[config.mk]
export PLATFORM = ihp-sg13g2
export DESIGN_NAME = expr_eval
export DESIGN_NICKNAME = d
export VERILOG_FILES = /design/src/rtl/expr_eval.sv
export SDC_FILE = /design/constraint.sdc
export NUM_CORES = 1
export LEC_CHECK = 0
export BUFFER_PORTS_ARGS = -buffer_cell sg13g2_buf_2
export CORE_ASPECT_RATIO = 1.1
export CORE_UTILIZATION = 35
export CTS_CLUSTER_DIAMETER = 100
export DETAILED_ROUTE_END_ITERATION = 16
export SYNTH_ARGS = -nofsm -noshare
export SYNTH_HDL_FRONTEND = slang
export SYNTH_SLANG_ARGS = --single-unit
[constraint.sdc]
create_clock -name clk -period 10.75 [get_ports clk]
set_input_delay 2.15 -clock clk [delete_from_list [all_inputs] [get_ports clk]]
set_output_delay 2.15 -clock clk [all_outputs]
set_load 0.02 [all_outputs]
[src/rtl/expr_eval.sv]
// Streaming checker and evaluator for ASCII expressions of decimal numbers joined by + - *.
// Tracks syntax one character per accepted clock and keeps a running WIDTH-bit value.
module expr_eval #(
  parameter int unsigned WIDTH       = 16,
  parameter bit          MULTI_DIGIT = 1'b1,
  parameter bit          SKIP_SPACE  = 1'b1
) (
  input  logic             clk,
  input  logic             clr,
  input  logic [7:0]       in,
  input  logic             in_valid,
  output logic             out,
  output logic             err,
  output logic [WIDTH-1:0] result
);

  typedef enum logic [1:0] {EMPTY, NUM, OP, ERR} state_t;

  state_t           state, stateNext;
  logic [WIDTH-1:0] sum, sumNext;
  logic [WIDTH-1:0] term, termNext;
  logic [WIDTH-1:0] num, numNext;
  logic [WIDTH-1:0] resultNext;
  logic             neg, negNext;

  logic             isDigit, isOp, isSpace;
  logic [WIDTH-1:0] digitVal, numAcc, product, resultAcc;

  assign isDigit  = (in >= 8'h30) && (in <= 8'h39);
  assign isOp     = (in == 8'h2B) || (in == 8'h2D) || (in == 8'h2A);
  assign isSpace  = SKIP_SPACE && (in == 8'h20);
  assign digitVal = WIDTH'(in[3:0]);
  assign numAcc   = num * WIDTH'(10) + digitVal;
  assign product  = term * num;
  // Value of the expression as if it ended right after this digit.
  assign resultAcc = neg ? sum - term * numAcc : sum + term * numAcc;

  always_ff @(posedge clk or posedge clr) begin
    if (clr) begin
      state  <= EMPTY;
      sum    <= '0;
      term   <= WIDTH'(1);
      num    <= '0;
      neg    <= 1'b0;
      result <= '0;
    end else begin
      state  <= stateNext;
      sum    <= sumNext;
      term   <= termNext;
      num    <= numNext;
      neg    <= negNext;
      result <= resultNext;
    end
  end

  always_comb begin
    stateNext  = state;
    sumNext    = sum;
    termNext   = term;
    numNext    = num;
    negNext    = neg;
    resultNext = result;
    if (in_valid && !isSpace) begin
      case (state)
        EMPTY, OP: begin
          if (isDigit) begin
            stateNext  = NUM;
            numNext    = numAcc;
            resultNext = resultAcc;
          end else begin
            stateNext = ERR;
          end
        end
        NUM: begin
          if (isDigit) begin
            if (MULTI_DIGIT) begin
              numNext    = numAcc;
              resultNext = resultAcc;
            end else begin
              stateNext = ERR;
            end
          end else if (isOp) begin
            stateNext = OP;
            numNext   = '0;
            if (in == 8'h2A) begin
              termNext = product;
            end else begin
              // Close the pending term into the sum and start a fresh one.
              sumNext  = neg ? sum - product : sum + product;
              termNext = WIDTH'(1);
              negNext  = (in == 8'h2D);
            end
          end else begin
            stateNext = ERR;
          end
        end
        default: stateNext = ERR;
      endcase
    end
  end

  assign out = (state == NUM);
  assign err = (state == ERR);

endmodule

[ihp-sg13g2_excerpts/config.mk]
# From ihp-sg13g2/config.mk (excerpt)
# The design's config.mk overrides what is set with ?=.
export DONT_USE_CELLS += \
sg13g2_lgcp_1 \
sg13g2_sighold \
sg13g2_slgcp_1 \
sg13g2_dfrbp_2
export IO_PLACER_V ?= Metal2
export IO_PLACER_H ?= Metal3
export CORE_MARGIN ?= 17.5
export PLACE_DENSITY ?= 0.65
export MIN_ROUTING_LAYER    ?= Metal2
export MAX_ROUTING_LAYER    ?= Metal5
[ihp-sg13g2_excerpts/tech.lef]
# From ihp-sg13g2/lef/sg13g2_tech.lef (excerpt)
LAYER Metal2
  TYPE ROUTING ;
  DIRECTION VERTICAL ;
  PITCH 0.48 ;
  WIDTH 0.20 ;
END Metal2
LAYER Metal3
  TYPE ROUTING ;
  DIRECTION HORIZONTAL ;
  PITCH 0.42 ;
  WIDTH 0.20 ;
END Metal3
LAYER Metal4
  TYPE ROUTING ;
  DIRECTION VERTICAL ;
  PITCH 0.48 ;
  WIDTH 0.20 ;
END Metal4
LAYER Metal5
  TYPE ROUTING ;
  DIRECTION HORIZONTAL ;
  PITCH 0.42 ;
  WIDTH 0.20 ;
END Metal5
# From ihp-sg13g2/lef/sg13g2_stdcell.lef (excerpt)
SITE CoreSite
  CLASS CORE ;
  SIZE 0.48 BY 3.78 ;
END CoreSite
[ihp-sg13g2_excerpts/setRC.tcl]
# From ihp-sg13g2/setRC.tcl (excerpt)
# Resistance in kohm and capacitance in pF, per um of wire. Final timing uses extracted values instead.
set_layer_rc -layer Metal2 -resistance 2.53519E-03 -capacitance 1.69121E-04
set_layer_rc -layer Metal3 -resistance 1.54329E-03 -capacitance 1.82832E-04
set_layer_rc -layer Metal4 -resistance 6.31424E-04 -capacitance 1.66454E-04
set_layer_rc -layer Metal5 -resistance 6.84051E-04 -capacitance 8.57431E-05
set_wire_rc -signal -resistance 2.07259E-03 -capacitance 1.73072E-04
set_wire_rc -clock -resistance 2.48603E-03 -capacitance 1.44812E-04
[ihp-sg13g2_excerpts/cells.lib]
/* Excerpt of the cell library that the flow read, with its values unchanged. It holds, for a
   selection of cell families, the type with the most total area after synthesis of the first run.
   Some cells of the worst setup path after synthesis of the first run are included. Delay tables
   are given for some arcs of that path. Of an arc's conditions, only those that set its delay on
   the path are kept. Further tables are examples, with their first few index points only.
   Everything else is left out. */
/* ihp-sg13g2/lib/sg13g2_stdcell_typ_1p20V_25C.lib */
library (sg13g2_stdcell_typ_1p20V_25C) {
  delay_model : table_lookup;
  capacitive_load_unit (1,pf);
  leakage_power_unit : "1pW";
  time_unit : "1ns";
  voltage_unit : "1V";
  nom_temperature : 25;
  nom_voltage : 1.2;
  operating_conditions (sg13g2_stdcell_typ_1p20V_25C) {
    process : 1;
    temperature : 25;
    voltage : 1.2;
  }
  power_lut_template (POWER_7x7ds1) {
    variable_1 : input_transition_time;
    variable_2 : total_output_net_capacitance;
  }
  lu_table_template (TIMING_DELAY_7x7ds1) {
    variable_1 : input_net_transition;
    variable_2 : total_output_net_capacitance;
  }
  power_lut_template (passive_POWER_7x1ds1) {
    variable_1 : input_transition_time;
  }
  cell (sg13g2_buf_2) {
    area : 9.072;
    pin (X) {
      direction : "output";
      function : "A";
      timing () {
        related_pin : "A";
        timing_sense : positive_unate;
        timing_type : combinational;
        cell_fall (TIMING_DELAY_7x7ds1) {
          index_1 ("0.0186, 0.0966, 0.174, 0.3294, 0.6408, 1.263, 2.5074");
          index_2 ("0.001, 0.0468, 0.078, 0.1296, 0.216, 0.36, 0.6");
          values ( \
            "0.0610477, 0.122568, 0.157706, 0.215185, 0.311077, 0.470558, 0.736255", \
            "0.0973287, 0.160149, 0.195372, 0.252816, 0.348678, 0.508213, 0.773823", \
            "0.121182, 0.185907, 0.221283, 0.278717, 0.374545, 0.533945, 0.799671", \
            "0.154834, 0.224317, 0.259635, 0.317004, 0.4127, 0.572011, 0.837483", \
            "0.200369, 0.278554, 0.314848, 0.371552, 0.466412, 0.625818, 0.890958", \
            "0.25536, 0.348347, 0.386094, 0.442896, 0.537948, 0.696205, 0.961124", \
            "0.323575, 0.436744, 0.478766, 0.539276, 0.635419, 0.794093, 1.05872" \
          );
        }
      }
    }
    pin (A) {
      direction : "input";
      capacitance : 0.00261926;
    }
  }
  cell (sg13g2_dfrbpq_1) {
    area : 48.9888;
    cell_leakage_power : 510.516;
    pin (Q) {
      direction : "output";
      function : "IQ";
    }
    pin (CLK) {
      direction : "input";
      capacitance : 0.00276968;
      internal_power () {
        rise_power (passive_POWER_7x1ds1) {
          index_1 ("0.0186, 0.0966");
          values ( \
            "0.0110468, 0.0106605" \
          );
        }
      }
    }
    pin (D) {
      direction : "input";
      capacitance : 0.00141962;
    }
    pin (RESET_B) {
      direction : "input";
      capacitance : 0.00508666;
    }
    ff (IQ,IQN) {
      clear : "RESET_B'";
      clocked_on : "CLK";
      next_state : "D";
    }
  }
  cell (sg13g2_nand2_1) {
    area : 7.2576;
    cell_leakage_power : 81.2456;
    pin (Y) {
      direction : "output";
      function : "!(A*B)";
    }
    pin (A) {
      direction : "input";
      capacitance : 0.00288593;
    }
    pin (B) {
      direction : "input";
      capacitance : 0.00297812;
    }
  }
  cell (sg13g2_o21ai_1) {
    area : 9.072;
    cell_leakage_power : 126.64;
    pin (Y) {
      direction : "output";
      function : "!((A1+A2)*B1)";
    }
    pin (A1) {
      direction : "input";
      capacitance : 0.00337155;
    }
    pin (A2) {
      direction : "input";
      capacitance : 0.0033406;
    }
    pin (B1) {
      direction : "input";
      capacitance : 0.00320963;
    }
  }
  cell (sg13g2_xnor2_1) {
    area : 14.5152;
    cell_leakage_power : 194.767;
    pin (Y) {
      direction : "output";
      function : "!(A^B)";
      timing () {
        related_pin : "B";
        timing_sense : positive_unate;
        timing_type : combinational;
        when : "A";
        cell_fall (TIMING_DELAY_7x7ds1) {
          index_1 ("0.0186, 0.0966, 0.174, 0.3294, 0.6408, 1.263, 2.5074");
          index_2 ("0.001, 0.0234, 0.039, 0.0648, 0.108, 0.18, 0.3");
          values ( \
            "0.0719399, 0.16319, 0.226812, 0.332832, 0.510714, 0.807499, 1.30246", \
            "0.103958, 0.197621, 0.261463, 0.36738, 0.544958, 0.841922, 1.3369", \
            "0.124748, 0.219568, 0.283388, 0.389361, 0.566959, 0.863857, 1.35867", \
            "0.154555, 0.252014, 0.315671, 0.421833, 0.598694, 0.895938, 1.39053", \
            "0.19492, 0.296388, 0.360298, 0.466335, 0.643191, 0.939194, 1.43381", \
            "0.244924, 0.354675, 0.419307, 0.524735, 0.701758, 0.997893, 1.49123", \
            "0.304219, 0.432399, 0.497355, 0.60497, 0.782212, 1.07803, 1.5721" \
          );
        }
      }
      internal_power () {
        related_pin : "B";
        rise_power (POWER_7x7ds1) {
          index_1 ("0.0186, 0.0966, 0.174");
          index_2 ("0.001, 0.0234, 0.039");
          values ( \
            "0.00795466, 0.0079216, 0.00774113", \
            "0.00761747, 0.00777512, 0.00773681", \
            "0.00762305, 0.00778906, 0.00773407" \
          );
        }
      }
    }
    pin (A) {
      direction : "input";
      capacitance : 0.00562179;
    }
    pin (B) {
      direction : "input";
      capacitance : 0.00508831;
    }
  }
}
**Cells and area after synthesis of the first run, for the excerpt's cell types**

Instances and area:

| cell | number | total area (µm²) |
|---|---|---|
| xnor2_1 | 396 | 5748.0 |
| dfrbpq_1 | 67 | 3282.2 |
| nand2_1 | 418 | 3033.7 |
| o21ai_1 | 272 | 2467.6 |
| buf_2 | 45 | 408.2 |
| other types (32) | 1603 | 15648.6 |
| total | 2801 | 30588.4 |

**Cell delays on the worst setup path before layout of the first run**

No wires, ideal clock.

- Path kind: input to register
- Arrival at the input port: 2.1500 ns

Arcs:

| cell | pins | transitions | slew at the input (ns) | fanout | load capacitance (pF) | cell delay (ns) | arrival at the output (ns) |
|---|---|---|---|---|---|---|---|
| buf_2 | A->X | fall->fall | 0.0000 | 5 | 0.0227 | 0.0814 | 2.2314 |
| o21ai_1 | A2->Y | fall->rise | 0.0467 | 1 | 0.0027 | 0.0812 | 2.3126 |
| a21o_1 | B1->X | rise->rise | 0.0676 | 3 | 0.0088 | 0.0977 | 2.4103 |
| and3_1 | C->X | rise->rise | 0.0508 | 1 | 0.0023 | 0.1193 | 2.5296 |
| buf_1 | A->X | rise->rise | 0.0302 | 2 | 0.0090 | 0.0780 | 2.6076 |
| buf_4 | A->X | rise->rise | 0.0468 | 10 | 0.0399 | 0.1179 | 2.7255 |
| nor2_2 | B->Y | rise->fall | 0.0569 | 6 | 0.0172 | 0.0564 | 2.7819 |
| or4_1 | C->X | fall->fall | 0.0440 | 1 | 0.0026 | 0.1807 | 2.9626 |
| buf_2 | A->X | fall->fall | 0.0408 | 4 | 0.0111 | 0.0851 | 3.0477 |
| a21o_1 | A2->X | fall->fall | 0.0311 | 1 | 0.0026 | 0.1101 | 3.1578 |
| buf_2 | A->X | fall->fall | 0.0272 | 7 | 0.0194 | 0.0899 | 3.2477 |
| and4_1 | C->X | fall->fall | 0.0426 | 1 | 0.0026 | 0.0891 | 3.3368 |
| (+9 left out) | - | - | - | - | - | - | - |
| a21oi_1 | A2->Y | rise->fall | 0.0410 | 1 | 0.0027 | 0.0595 | 4.5985 |
| mux2_1 | A0->X | fall->fall | 0.0459 | 1 | 0.0051 | 0.1218 | 4.7204 |
| xnor2_1 | B->Y | fall->fall | 0.0417 | 1 | 0.0022 | 0.0865 | 4.8068 |
| buf_1 | A->X | fall->fall | 0.0460 | 6 | 0.0203 | 0.1122 | 4.9191 |
| nor4_1 | B->Y | fall->rise | 0.0711 | 1 | 0.0057 | 0.1840 | 5.1031 |
| nor4_2 | B->Y | rise->fall | 0.1622 | 3 | 0.0088 | 0.0908 | 5.1939 |
| nand4_1 | B->Y | fall->rise | 0.0581 | 1 | 0.0031 | 0.0525 | 5.2464 |
| nand4_1 | C->Y | rise->fall | 0.0542 | 3 | 0.0094 | 0.1584 | 5.4048 |
| nor3_1 | A->Y | fall->rise | 0.1423 | 1 | 0.0035 | 0.1346 | 5.5394 |
| o21ai_1 | A2->Y | rise->fall | 0.0936 | 1 | 0.0051 | 0.0809 | 5.6202 |
| xnor2_1 | B->Y | fall->fall | 0.0526 | 1 | 0.0032 | 0.0948 | 5.7150 |
| o21ai_1 | A2->Y | fall->rise | 0.0450 | 1 | 0.0014 | 0.0714 | 5.7863 |

- Data arrival time: 5.7863 ns
- Required time: 10.6220 ns
- Slack: 4.8356 ns

==> results of run 1 <==
## worst reg2reg max path: cells and delay by family (launching register included)
family | cells | stage delay (ns)
AO/OA/AOI/OAI | 9 | 1.82
XOR/XNOR | 7 | 1.35
buffers and inverters | 4 | 0.73
flip-flops | 1 | 0.27
multiplexers | 1 | 0.23
AND/OR/NAND/NOR | 7 | 0.96
## per-stage QoR
| stage | cells | hold WS [ns] | worst slack, ns |
|---|---|---|---|
| 3_3_place_gp | 2717 | 0.273 | 4.08 |
| 3_5_place_dp | 2717 | 0.276 | 4.04 |
| 2_1_floorplan | 2801 | 0.263 | 4.84 |
| 6_report | 2747 | 0.280 | 4.16 |
| 4_1_cts | 2747 | 0.285 | 4.33 |
| 5_1_grt | 2747 | 0.296 | 3.77 |
## final timing paths
path	from	to	slack, ns	cells after the start
worst min-delay path	result[5]	result[5]	0.28	2
worst max register to register	num[5]	result[15]	5.29	28
max in group asynchronous	clr	neg	7.48	6
worst max-delay path	in[3]	result[15]	4.16	28
min in group asynchronous	clr	sum[11]	2.24	2
worst min register to register	result[5]	result[5]	0.28	2
## power breakdown
part	total (uW)	internal (uW)	switching, uW
Combinational	48.6	13.3	35.0
Clock	335	231	101
Sequential	335	334	1.17
Total	719	578	137
## state kept, by name, summed over array words and instances, names as in the netlist
register / flops
num: 16
result: 16
sum: 16
term: 16
state: 2
neg: 1
## logic make-up (layout without fill, tap and decap cells)
family          after synthesis  in the layout  synth area share, %
flops                        67             67                 10.7
simple gates               1207           1207                 33.7
xor+xnor                    510            510                 24.2
compound gates              616            616                 20.1
mux                          21             21                 1.25
buf+inv                     380            326                 10.0
## layout by cell type (no fill, tap or decap), types with 6 or more instances in the layout
cell type,Yosys,final
buf_1,220,185
inv_1,81,94
nand2_1,418,418
nor4_1,17,17
and2_1,73,73
nor3_1,63,63
and3_1,25,25
or4_1,11,11
xnor2_1,396,396
nand3b_1,6,6
a21o_1,52,52
a221oi_1,44,44
or3_1,20,20
and4_1,14,14
nand3_1,88,88
nor2_1,242,242
xor2_1,114,114
nor2_2,8,8
nand4_1,55,55
nor4_2,6,6
nand2b_1,54,54
buf_16,2,17
o21ai_1,272,272
a22oi_1,64,64
or2_1,58,58
buf_2,45,28
dfrbpq_1,67,67
nor2b_1,44,44
mux2_1,20,20
a21oi_1,182,182
## routing by layer
layer | GRT usage [%] | up-vias | wire [um]
Metal1 | - | 9229 | -
Metal2 | 20.6 | 8090 | 34900
Metal3 | 12.0 | 580 | 28300
Metal4 | 0.119 | 12 | 3870
Metal5 | 0 | - | 73
## area by class of cell
cell class,count,area share [%]
clock buffer,17,2.53
clock inverter,13,0.233
inverter,83,1.50
multi-input combinational,2354,79.7
sequential,67,10.8
timing repair buffer,213,5.25
==> results.sh, run 1 <==
export IMPL_cpMostUsedCell="xnor2_1"
export IMPL_yosys_register_bits=67
export IMPL_via_count=17900
export IMPL_register_area_mm2=0.00328
export IMPL_die_h_um=345
export IMPL_cts_root_buf="buf_16"
export IMPL_num_rows=81
export IMPL_dr_pass1_iters=5
export IMPL_yosysWarnings=1
export IMPL_cp_required_ns=10.86
export IMPL_area_growth_pct=-0.540
export IMPL_yosysTopAreaCellShare_pct=18.8
export IMPL_place_gp_congestion=0.506
export IMPL_finalCritPeriodShare_pct=61.3
export IMPL_dpl_cell_area_mm2=0.0296
export IMPL_grt_first_pass_wirelength_mm=105
export IMPL_critPathArrivalTime_ns=6.70
export IMPL_power_per_cell_area_mw_per_mm2=23.6
export IMPL_cts_resized=0
export IMPL_multi_input_area_mm2=0.0242
export IMPL_skew_ns=0.0282
export IMPL_criticalPathCategory="in2reg"
export IMPL_cp_top_family="simple AND/OR/NAND/NOR gates"
export IMPL_tightest_slew_ns=0.614
export IMPL_ir_drop_uv=2750
export IMPL_via_per_inst=6.52
export IMPL_design_area_mm2=0.0304
export IMPL_grtUsageTotal_pct=7.92
export IMPL_hold_viol=0
export IMPL_hold_path_class="reg2reg"
export IMPL_core_mm2=0.0861
export IMPL_syn_inst=2801
export IMPL_syn_num_nets=2812
export IMPL_io_pins=29
export IMPL_drtIter0Drc=1311
export IMPL_violations="fanout limit"
export IMPL_clock_latency_ns=0.24
export IMPL_path_buf_inv=3
export IMPL_syn_area_mm2=0.0306
export IMPL_end_kind="flop"
export IMPL_dp_hpwl_mm=55.4
export IMPL_clockBufferDepth=2
export IMPL_synthFlopType="dfrbpq_1"
export IMPL_antenna_found_initial=0
export IMPL_status="finished with violations"
export IMPL_drv_cap=0
export IMPL_finalNetCount=2747
export IMPL_fin_crit_ns=6.59
export IMPL_final_max_slew_viol_count=0
export IMPL_routed_wl_mm=67.1
export IMPL_fmax_mhz=152
export IMPL_wl_per_cell_um=24.4
export IMPL_tap_cells=0
export IMPL_power_leakage_uw=3.55
export IMPL_diodes=0
export IMPL_setup_tns_ns=0
export IMPL_final_util_pct=35.3
export IMPL_die_area_mm2=0.109
export IMPL_portBuffers=28
export IMPL_cp_start_kind="input port"
export IMPL_rsz0062_at_grt="no"
export IMPL_synth_area_leader_cell="xnor2_1"
export IMPL_drcViolationCount=0
export IMPL_cts_sinks=67
export IMPL_synth_common_cells="418 x nand2_1, 396 x xnor2_1, 272 x o21ai_1, 242 x nor2_1, 220 x buf_1"
export IMPL_clk_pin_slew_worst_paths_ns=0.03
export IMPL_cp_slowest_cell="nand4_1"
export IMPL_grt_pass1_vias=16600
export IMPL_power_uw=719
export IMPL_ys_types=37
export IMPL_yosysSeqAreaShare_pct=10.7
export IMPL_die_x_um=317
export IMPL_yosysMostFrequentCell="nand2_1"
export IMPL_overflow=0
export IMPL_drv_fanout=1
export IMPL_cts_htree_levels=4
export IMPL_hold_buffers=0
export IMPL_relSlewSlack_pct=75.5
export IMPL_cp_max_fo=7
export IMPL_fillers=5944
export IMPL_start_util_pct=35.5
export IMPL_synth_area_per_cell_um2=10.9
export IMPL_cts_tree="built"
export IMPL_grt_max_degree=17
export IMPL_cts_made_buffers=17
export IMPL_drive_gt1_share_pct=2.51
export IMPL_netlist_top_cells_area="xnor2_1 19%, dfrbpq_1 11%, nand2_1 9.9%, o21ai_1 8.1%, nor2_1 5.7%"
export IMPL_antenna_left=0
export IMPL_final_setup_viol_count=0
export IMPL_cts_setup_buffers=0
export IMPL_cp_slowest_stage_delay_ns=0.37
Power figures use the tool's default switching activity.
==> run 2: changes to the inputs <==
Settings changed: ABC_AREA set to 1.
Clock period 10.75 ns to 6.8 ns, I/O delays scaled along.
==> run 2 against run 1 <==
  * The flow still finishes with violations (fanout limit)
  * Wire length shrank 22%
  * Synthesized area decreased by 12%
  * First-iteration DRC count shrank 55%
  * Sequential share of layout area rose by 1.3 points
  * Largest power group is now combinational cells
  * Highest routed layer is now Metal4
==> results.sh, run 2 <==
export IMPL_status="finished with violations"
export IMPL_violations="fanout limit"
export IMPL_synth_area_leader_cell="xnor2_1"
export IMPL_clock_latency_ns=0.23
export IMPL_antenna_found_initial=0
export IMPL_routed_wl_mm=52.0
export IMPL_worstHoldEndpoint="result[15]"
export IMPL_most_common_layout_cells="514 x nand2_1, 331 x inv_1, 271 x xnor2_1"
export IMPL_cts_resized=0
export IMPL_antenna_left=0
export IMPL_start_util_pct=35.5
export IMPL_clockBufferDepth=2
export IMPL_cp_required_ns=6.90
export IMPL_min_path_cells=2
export IMPL_yosysTopAreaCellShare_pct=14.6
export IMPL_cp_slowest_stage_delay_ns=0.21
export IMPL_num_rows=76
export IMPL_ir_drop_uv=6720
export IMPL_drv_cap=0
export IMPL_grt_max_degree=17
export IMPL_setup_tns_ns=0
export IMPL_syn_area_mm2=0.0269
export IMPL_cts_htree_levels=4
export IMPL_syn_num_nets=2608
export IMPL_post_place_cells=2601
export IMPL_grtUsageTotal_pct=7.02
export IMPL_relSlewSlack_pct=73.7
export IMPL_cp_max_fo=7
export IMPL_io_pins=29
export IMPL_overflow=0
export IMPL_core_mm2=0.0758
export IMPL_power_per_cell_area_mw_per_mm2=131
export IMPL_diodes=0
export IMPL_drive_gt1_share_pct=8.78
export IMPL_final_setup_viol_count=0
export IMPL_via_per_inst=5.52
export IMPL_skew_ns=0.0103
export IMPL_layout_commonest_cell="nand2_1"
export IMPL_dr_pass1_iters=5
export IMPL_worst_r2r_setup_slack_ns=2.26
export IMPL_r2r_cells=52
export IMPL_cts_root_buf="buf_16"
export IMPL_yosysWarnings=1
export IMPL_final_util_pct=35.9
export IMPL_finalNonFillerCells=2631
export IMPL_final_max_slew_viol_count=0
export IMPL_regToRegStartpoint="num[3]"
export IMPL_fmax_mhz=197
export IMPL_drtIter0Drc=588
export IMPL_drcViolationCount=0
export IMPL_netlist_top_cells_area="xnor2_1 15%, nand2_1 14%, dfrbpq_1 12%, xor2_1 9.1%, nand3_1 8.8%"
export IMPL_die_h_um=326
export IMPL_cpMostUsedCell="nand2_2"
export IMPL_cts_sinks=67
export IMPL_drv_fanout=1
export IMPL_cp_slowest_cell="buf_1"
export IMPL_end_kind="flop"
export IMPL_cp_start_kind="input port"
export IMPL_die_area_mm2=0.0976
export IMPL_hold_buffers=0
export IMPL_fin_crit_ns=5.09
export IMPL_cts_made_buffers=17
export IMPL_power_leakage_uw=3.10
export IMPL_tightest_slew_ns=0.660
export IMPL_yosysMostFrequentCell="nand2_1"
export IMPL_cp_startpoint="in[1]"
export IMPL_synthFlopType="dfrbpq_1"
export IMPL_finalCritPeriodShare_pct=74.8
export IMPL_die_x_um=299
export IMPL_synth_common_cells="514 x nand2_1, 318 x inv_1, 271 x xnor2_1, 267 x nor2_1, 260 x nand3_1"
export IMPL_timing_rr_end="result[15]"
export IMPL_synth_area_per_cell_um2=10.4
export IMPL_via_count=14500
export IMPL_clk_pin_slew_worst_paths_ns=0.02
export IMPL_grt_first_pass_wirelength_mm=84.6
export IMPL_cts_tree="built"
export IMPL_syn_inst=2597
export IMPL_tap_cells=0
export IMPL_cp_top_family="simple AND/OR/NAND/NOR gates"
export IMPL_dp_hpwl_mm=44.3
export IMPL_criticalPathCategory="in2reg"
export IMPL_area_growth_pct=1.04
export IMPL_cts_setup_buffers=0
export IMPL_path_buf_inv=5
export IMPL_grt_pass1_vias=14300
export IMPL_fillers=5265
export IMPL_place_gp_congestion=0.460
export IMPL_wl_per_cell_um=19.8
export IMPL_hold_start="result[15]"
export IMPL_hold_path_class="reg2reg"
export IMPL_portBuffers=28
export IMPL_yosysSeqAreaShare_pct=12.2
export IMPL_rsz0062_at_grt="no"
export IMPL_ys_types=32
export IMPL_finalNetCount=2631
export IMPL_yosys_register_bits=67
export IMPL_hold_viol=0
export IMPL_critPathArrivalTime_ns=5.19
-- run 2: worst max path at each step --
| stage | end | cells past startpoint |
|---|---|---|
| after detailed placement | result[15] | 39 |
| final | result[15] | 48 |
| after global placement | result[15] | 39 |
| after global routing | result[15] | 46 |
| after CTS | result[15] | 39 |
| after floorplan | result[15] | 41 |
-- run 2: layout make-up --
cell class / instances / area, um2 / area share (%)
flip-flops and latches: 67 / 3280 / 12.1
clock inverters: 13 / 70.8 / 0.260
repair buffers: 114 / 878 / 3.23
inverters: 341 / 1910 / 7.03
multi-input cells: 2079 / 20300 / 74.6
clock buffers: 17 / 771 / 2.83
-- run 2: tightest hold or removal path, stage by stage, from the launching register on --
cell and delay [ns]:
dfrbpq_1 0.17, nand2_1 0.04, nand2_1 0.04
-- run 2: report_power, final --
part | internal (uW) | switching, uW
Combinational | 918 | 1520
Clock | 366 | 155
Sequential | 576 | 21.6
Total | 1860 | 1690
-- run 2: logic make-up after synthesis --
group | share of synthesized area (%)
flip-flops | 12.2
AND/OR/NAND/NOR | 41.2
XOR/XNOR | 23.7
AO/OA/AOI/OAI | 10.5
buffers and inverters | 12.4
-- run 2: through the flow --
stage | instance area (um2) | worst slack, ns | hold WS (ns) | total power (uW)
finish | 27200 | 1.71 | 0.288 | 3550
global route | 27200 | 1.24 | 0.315 | 3900
CTS | 27200 | 1.75 | 0.295 | 3560
detailed placement | 26400 | 1.49 | 0.287 | 3030
global placement | 26400 | 1.50 | 0.292 | 3000
floorplan | 26900 | 2.13 | 0.277 | 2710
-- run 2: metal layers --
metal,wire length [um],vias to the layer above,track usage [%],part of all wire [%]
Metal5,0,-,0,0
Metal4,1250,0,0.0259,2.4
Metal3,23100,185,11.7,44
Metal2,27600,6238,16.8,53
Metal1,-,8107,-,-
==> run 3: changes to the inputs <==
Settings changed: ABC_AREA 1 to 0.
Clock period 6.8 ns to 5.2 ns, I/O delays scaled along.
==> run 3 against run 2 <==
  * Combinational power shrank 95%
  * Register-to-register slack lost 1.9 ns
  * Via count grew 28%
  * Hold slack lost 0.0072 ns
  * Clock skew grew 0.0030 ns
  * Sequential power grew 16%
  * The run still ends with fanout limit unresolved
  * Cell count grew 10%
  * Wire length grew 35%
  * Flip-flop and latch count is the same
  * First-iteration DRC count grew 110%
  * Utilization grew 0.86 points
  * Design area grew 16%
==> results.sh, run 3 (synthesis results as in run 1) <==
export IMPL_cts_sinks=67
export IMPL_violations="fanout limit"
export IMPL_power_per_cell_area_mw_per_mm2=47.0
export IMPL_status="finished with violations"
export IMPL_fin_crit_ns=4.95
export IMPL_start_util_pct=35.5
export IMPL_finalNetCount=2899
export IMPL_final_setup_viol_count=0
export IMPL_core_mm2=0.0861
export IMPL_portBuffers=28
export IMPL_critPathArrivalTime_ns=5.05
export IMPL_via_count=18600
export IMPL_routed_wl_mm=70.4
export IMPL_wl_per_cell_um=24.3
export IMPL_drive_gt1_share_pct=3.73
export IMPL_layout_commonest_cell="nand2_1"
export IMPL_clk_pin_slew_worst_paths_ns=0.02
export IMPL_end_kind="flop"
export IMPL_rsz0062_at_grt="no"
export IMPL_most_common_layout_cells="417 x nand2_1, 396 x xnor2_1, 303 x buf_1"
export IMPL_finalCritPeriodShare_pct=95.1
export IMPL_drcViolationCount=0
export IMPL_cp_slowest_stage_delay_ns=0.23
export IMPL_metal2_length_mm=35.6
export IMPL_grt_max_degree=17
export IMPL_cpMostUsedCell="xnor2_1"
export IMPL_drtIter0Drc=1254
export IMPL_multi_input_area_mm2=0.0243
export IMPL_holdWs_ns=0.281
export IMPL_via_per_inst=6.43
export IMPL_antenna_left=0
export IMPL_cp_slowest_cell="nand3_1"
export IMPL_hold_buffers=0
export IMPL_tightest_slew_ns=0.612
export IMPL_place_gp_congestion=0.497
export IMPL_final_max_slew_viol_count=0
export IMPL_hold_viol=0
export IMPL_hold_path_class="reg2reg"
export IMPL_finalNonFillerCells=2899
export IMPL_fmax_mhz=202
export IMPL_design_area_mm2=0.0316
export IMPL_relSlewSlack_pct=75.6
export IMPL_area_growth_pct=3.42
export IMPL_dp_hpwl_mm=58.3
export IMPL_skew_ns=0.0133
export IMPL_overflow=0
export IMPL_fillers=5869
export IMPL_cts_made_buffers=17
export IMPL_tap_cells=0
export IMPL_antenna_found_initial=0
export IMPL_dr_pass1_iters=5
export IMPL_clock_latency_ns=0.23
export IMPL_cp_required_ns=5.30
export IMPL_post_place_cells=2847
export IMPL_wl_metal3_mm=30.3
export IMPL_die_x_um=317
export IMPL_ir_drop_uv=3720
export IMPL_cts_htree_levels=4
export IMPL_drv_fanout=1
export IMPL_power_uw=1490
export IMPL_io_pins=29
export IMPL_dr_wl_metal4_mm=4.43
export IMPL_clockBufferDepth=2
export IMPL_diodes=0
export IMPL_criticalPathCategory="in2reg"
export IMPL_drv_cap=0
export IMPL_cts_tree="built"
export IMPL_grt_pass1_vias=17600
export IMPL_cp_start_kind="input port"
export IMPL_power_leakage_uw=3.49
export IMPL_num_rows=81
export IMPL_grt_first_pass_wirelength_mm=110
export IMPL_grtUsageTotal_pct=8.35
export IMPL_cts_root_buf="buf_16"
export IMPL_die_area_mm2=0.109
export IMPL_cp_max_fo=8
export IMPL_die_h_um=345
export IMPL_dpl_cell_area_mm2=0.0306
export IMPL_register_area_mm2=0.00328
export IMPL_routed_top_layer="Metal5"
## run 3: cell types whose count changed in the layout (fill, tap and decap cells not counted), moves of 44 or more
cell,change
inv_1,-237
buf_1,+217
o21ai_1,+182
nand3_1,-172
nand2_2,-127
xnor2_1,+125
nand2_1,-97
nor3_1,+57
xor2_1,-54
nand4_1,+53
or2_1,+51
a22oi_1,+49
and2_1,+48
a221oi_1,+44
## run 3: area by class of cell
cell class	instances	area share (%)
Clock inverter	13	0.224
Inverter	83	1.44
Clock buffer	17	2.44
Sequential cell	67	10.4
Multi-Input combinational cell	2354	76.7
Timing Repair Buffer	365	8.80
## run 3: report_power, final
part	switching, uW	internal, uW
sequential	3.17	690
clock	201	478
combinational	76.3	34.6
## run 3: timing repair
item	CTS	global route
endpoints found under the setup margin	0	2
setup buffers	0	22
resized for setup	0	9
## run 3: metal layers
metal   vias up  GRT usage (%)
Metal3      654           13.0
Metal4       14          0.356
Metal5        -              0
Metal2     8436           21.0
Metal1     9533              -
## run 3: path summary, 6_finish.rpt
kind / startpoint / endpoint / slack [ns] / cells after the start
max: in[3] / result[15] / 0.25 / 30
min: result[5] / result[5] / 0.28 / 2
max reg2reg: num[1] / result[15] / 0.40 / 31
min reg2reg: result[5] / result[5] / 0.28 / 2
max in group asynchronous: clr / sum[3] / 3.38 / 4
min in group asynchronous: clr / num[7] / 1.27 / 2
## run 3: critical path, delay by kind of cell
family	cells	cell delay, ns
AOI/OAI and AO/OA	8	0.84
xor gates and xnor gates	7	1.14
buffers and inverters	5	0.57
muxes	1	0.22
and+or+nand+nor	9	1.25
## run 3: per-stage QoR
stage               setup WS, ns  util, %  TNS (ns)
floorplan                  0.396        -         0
global placement          0.0501     35.5         0
detailed placement      -0.00877     35.5  -0.00877
CTS                        0.284     36.5         0
global route             0.00251     36.7         0
finish                     0.253     36.7         0
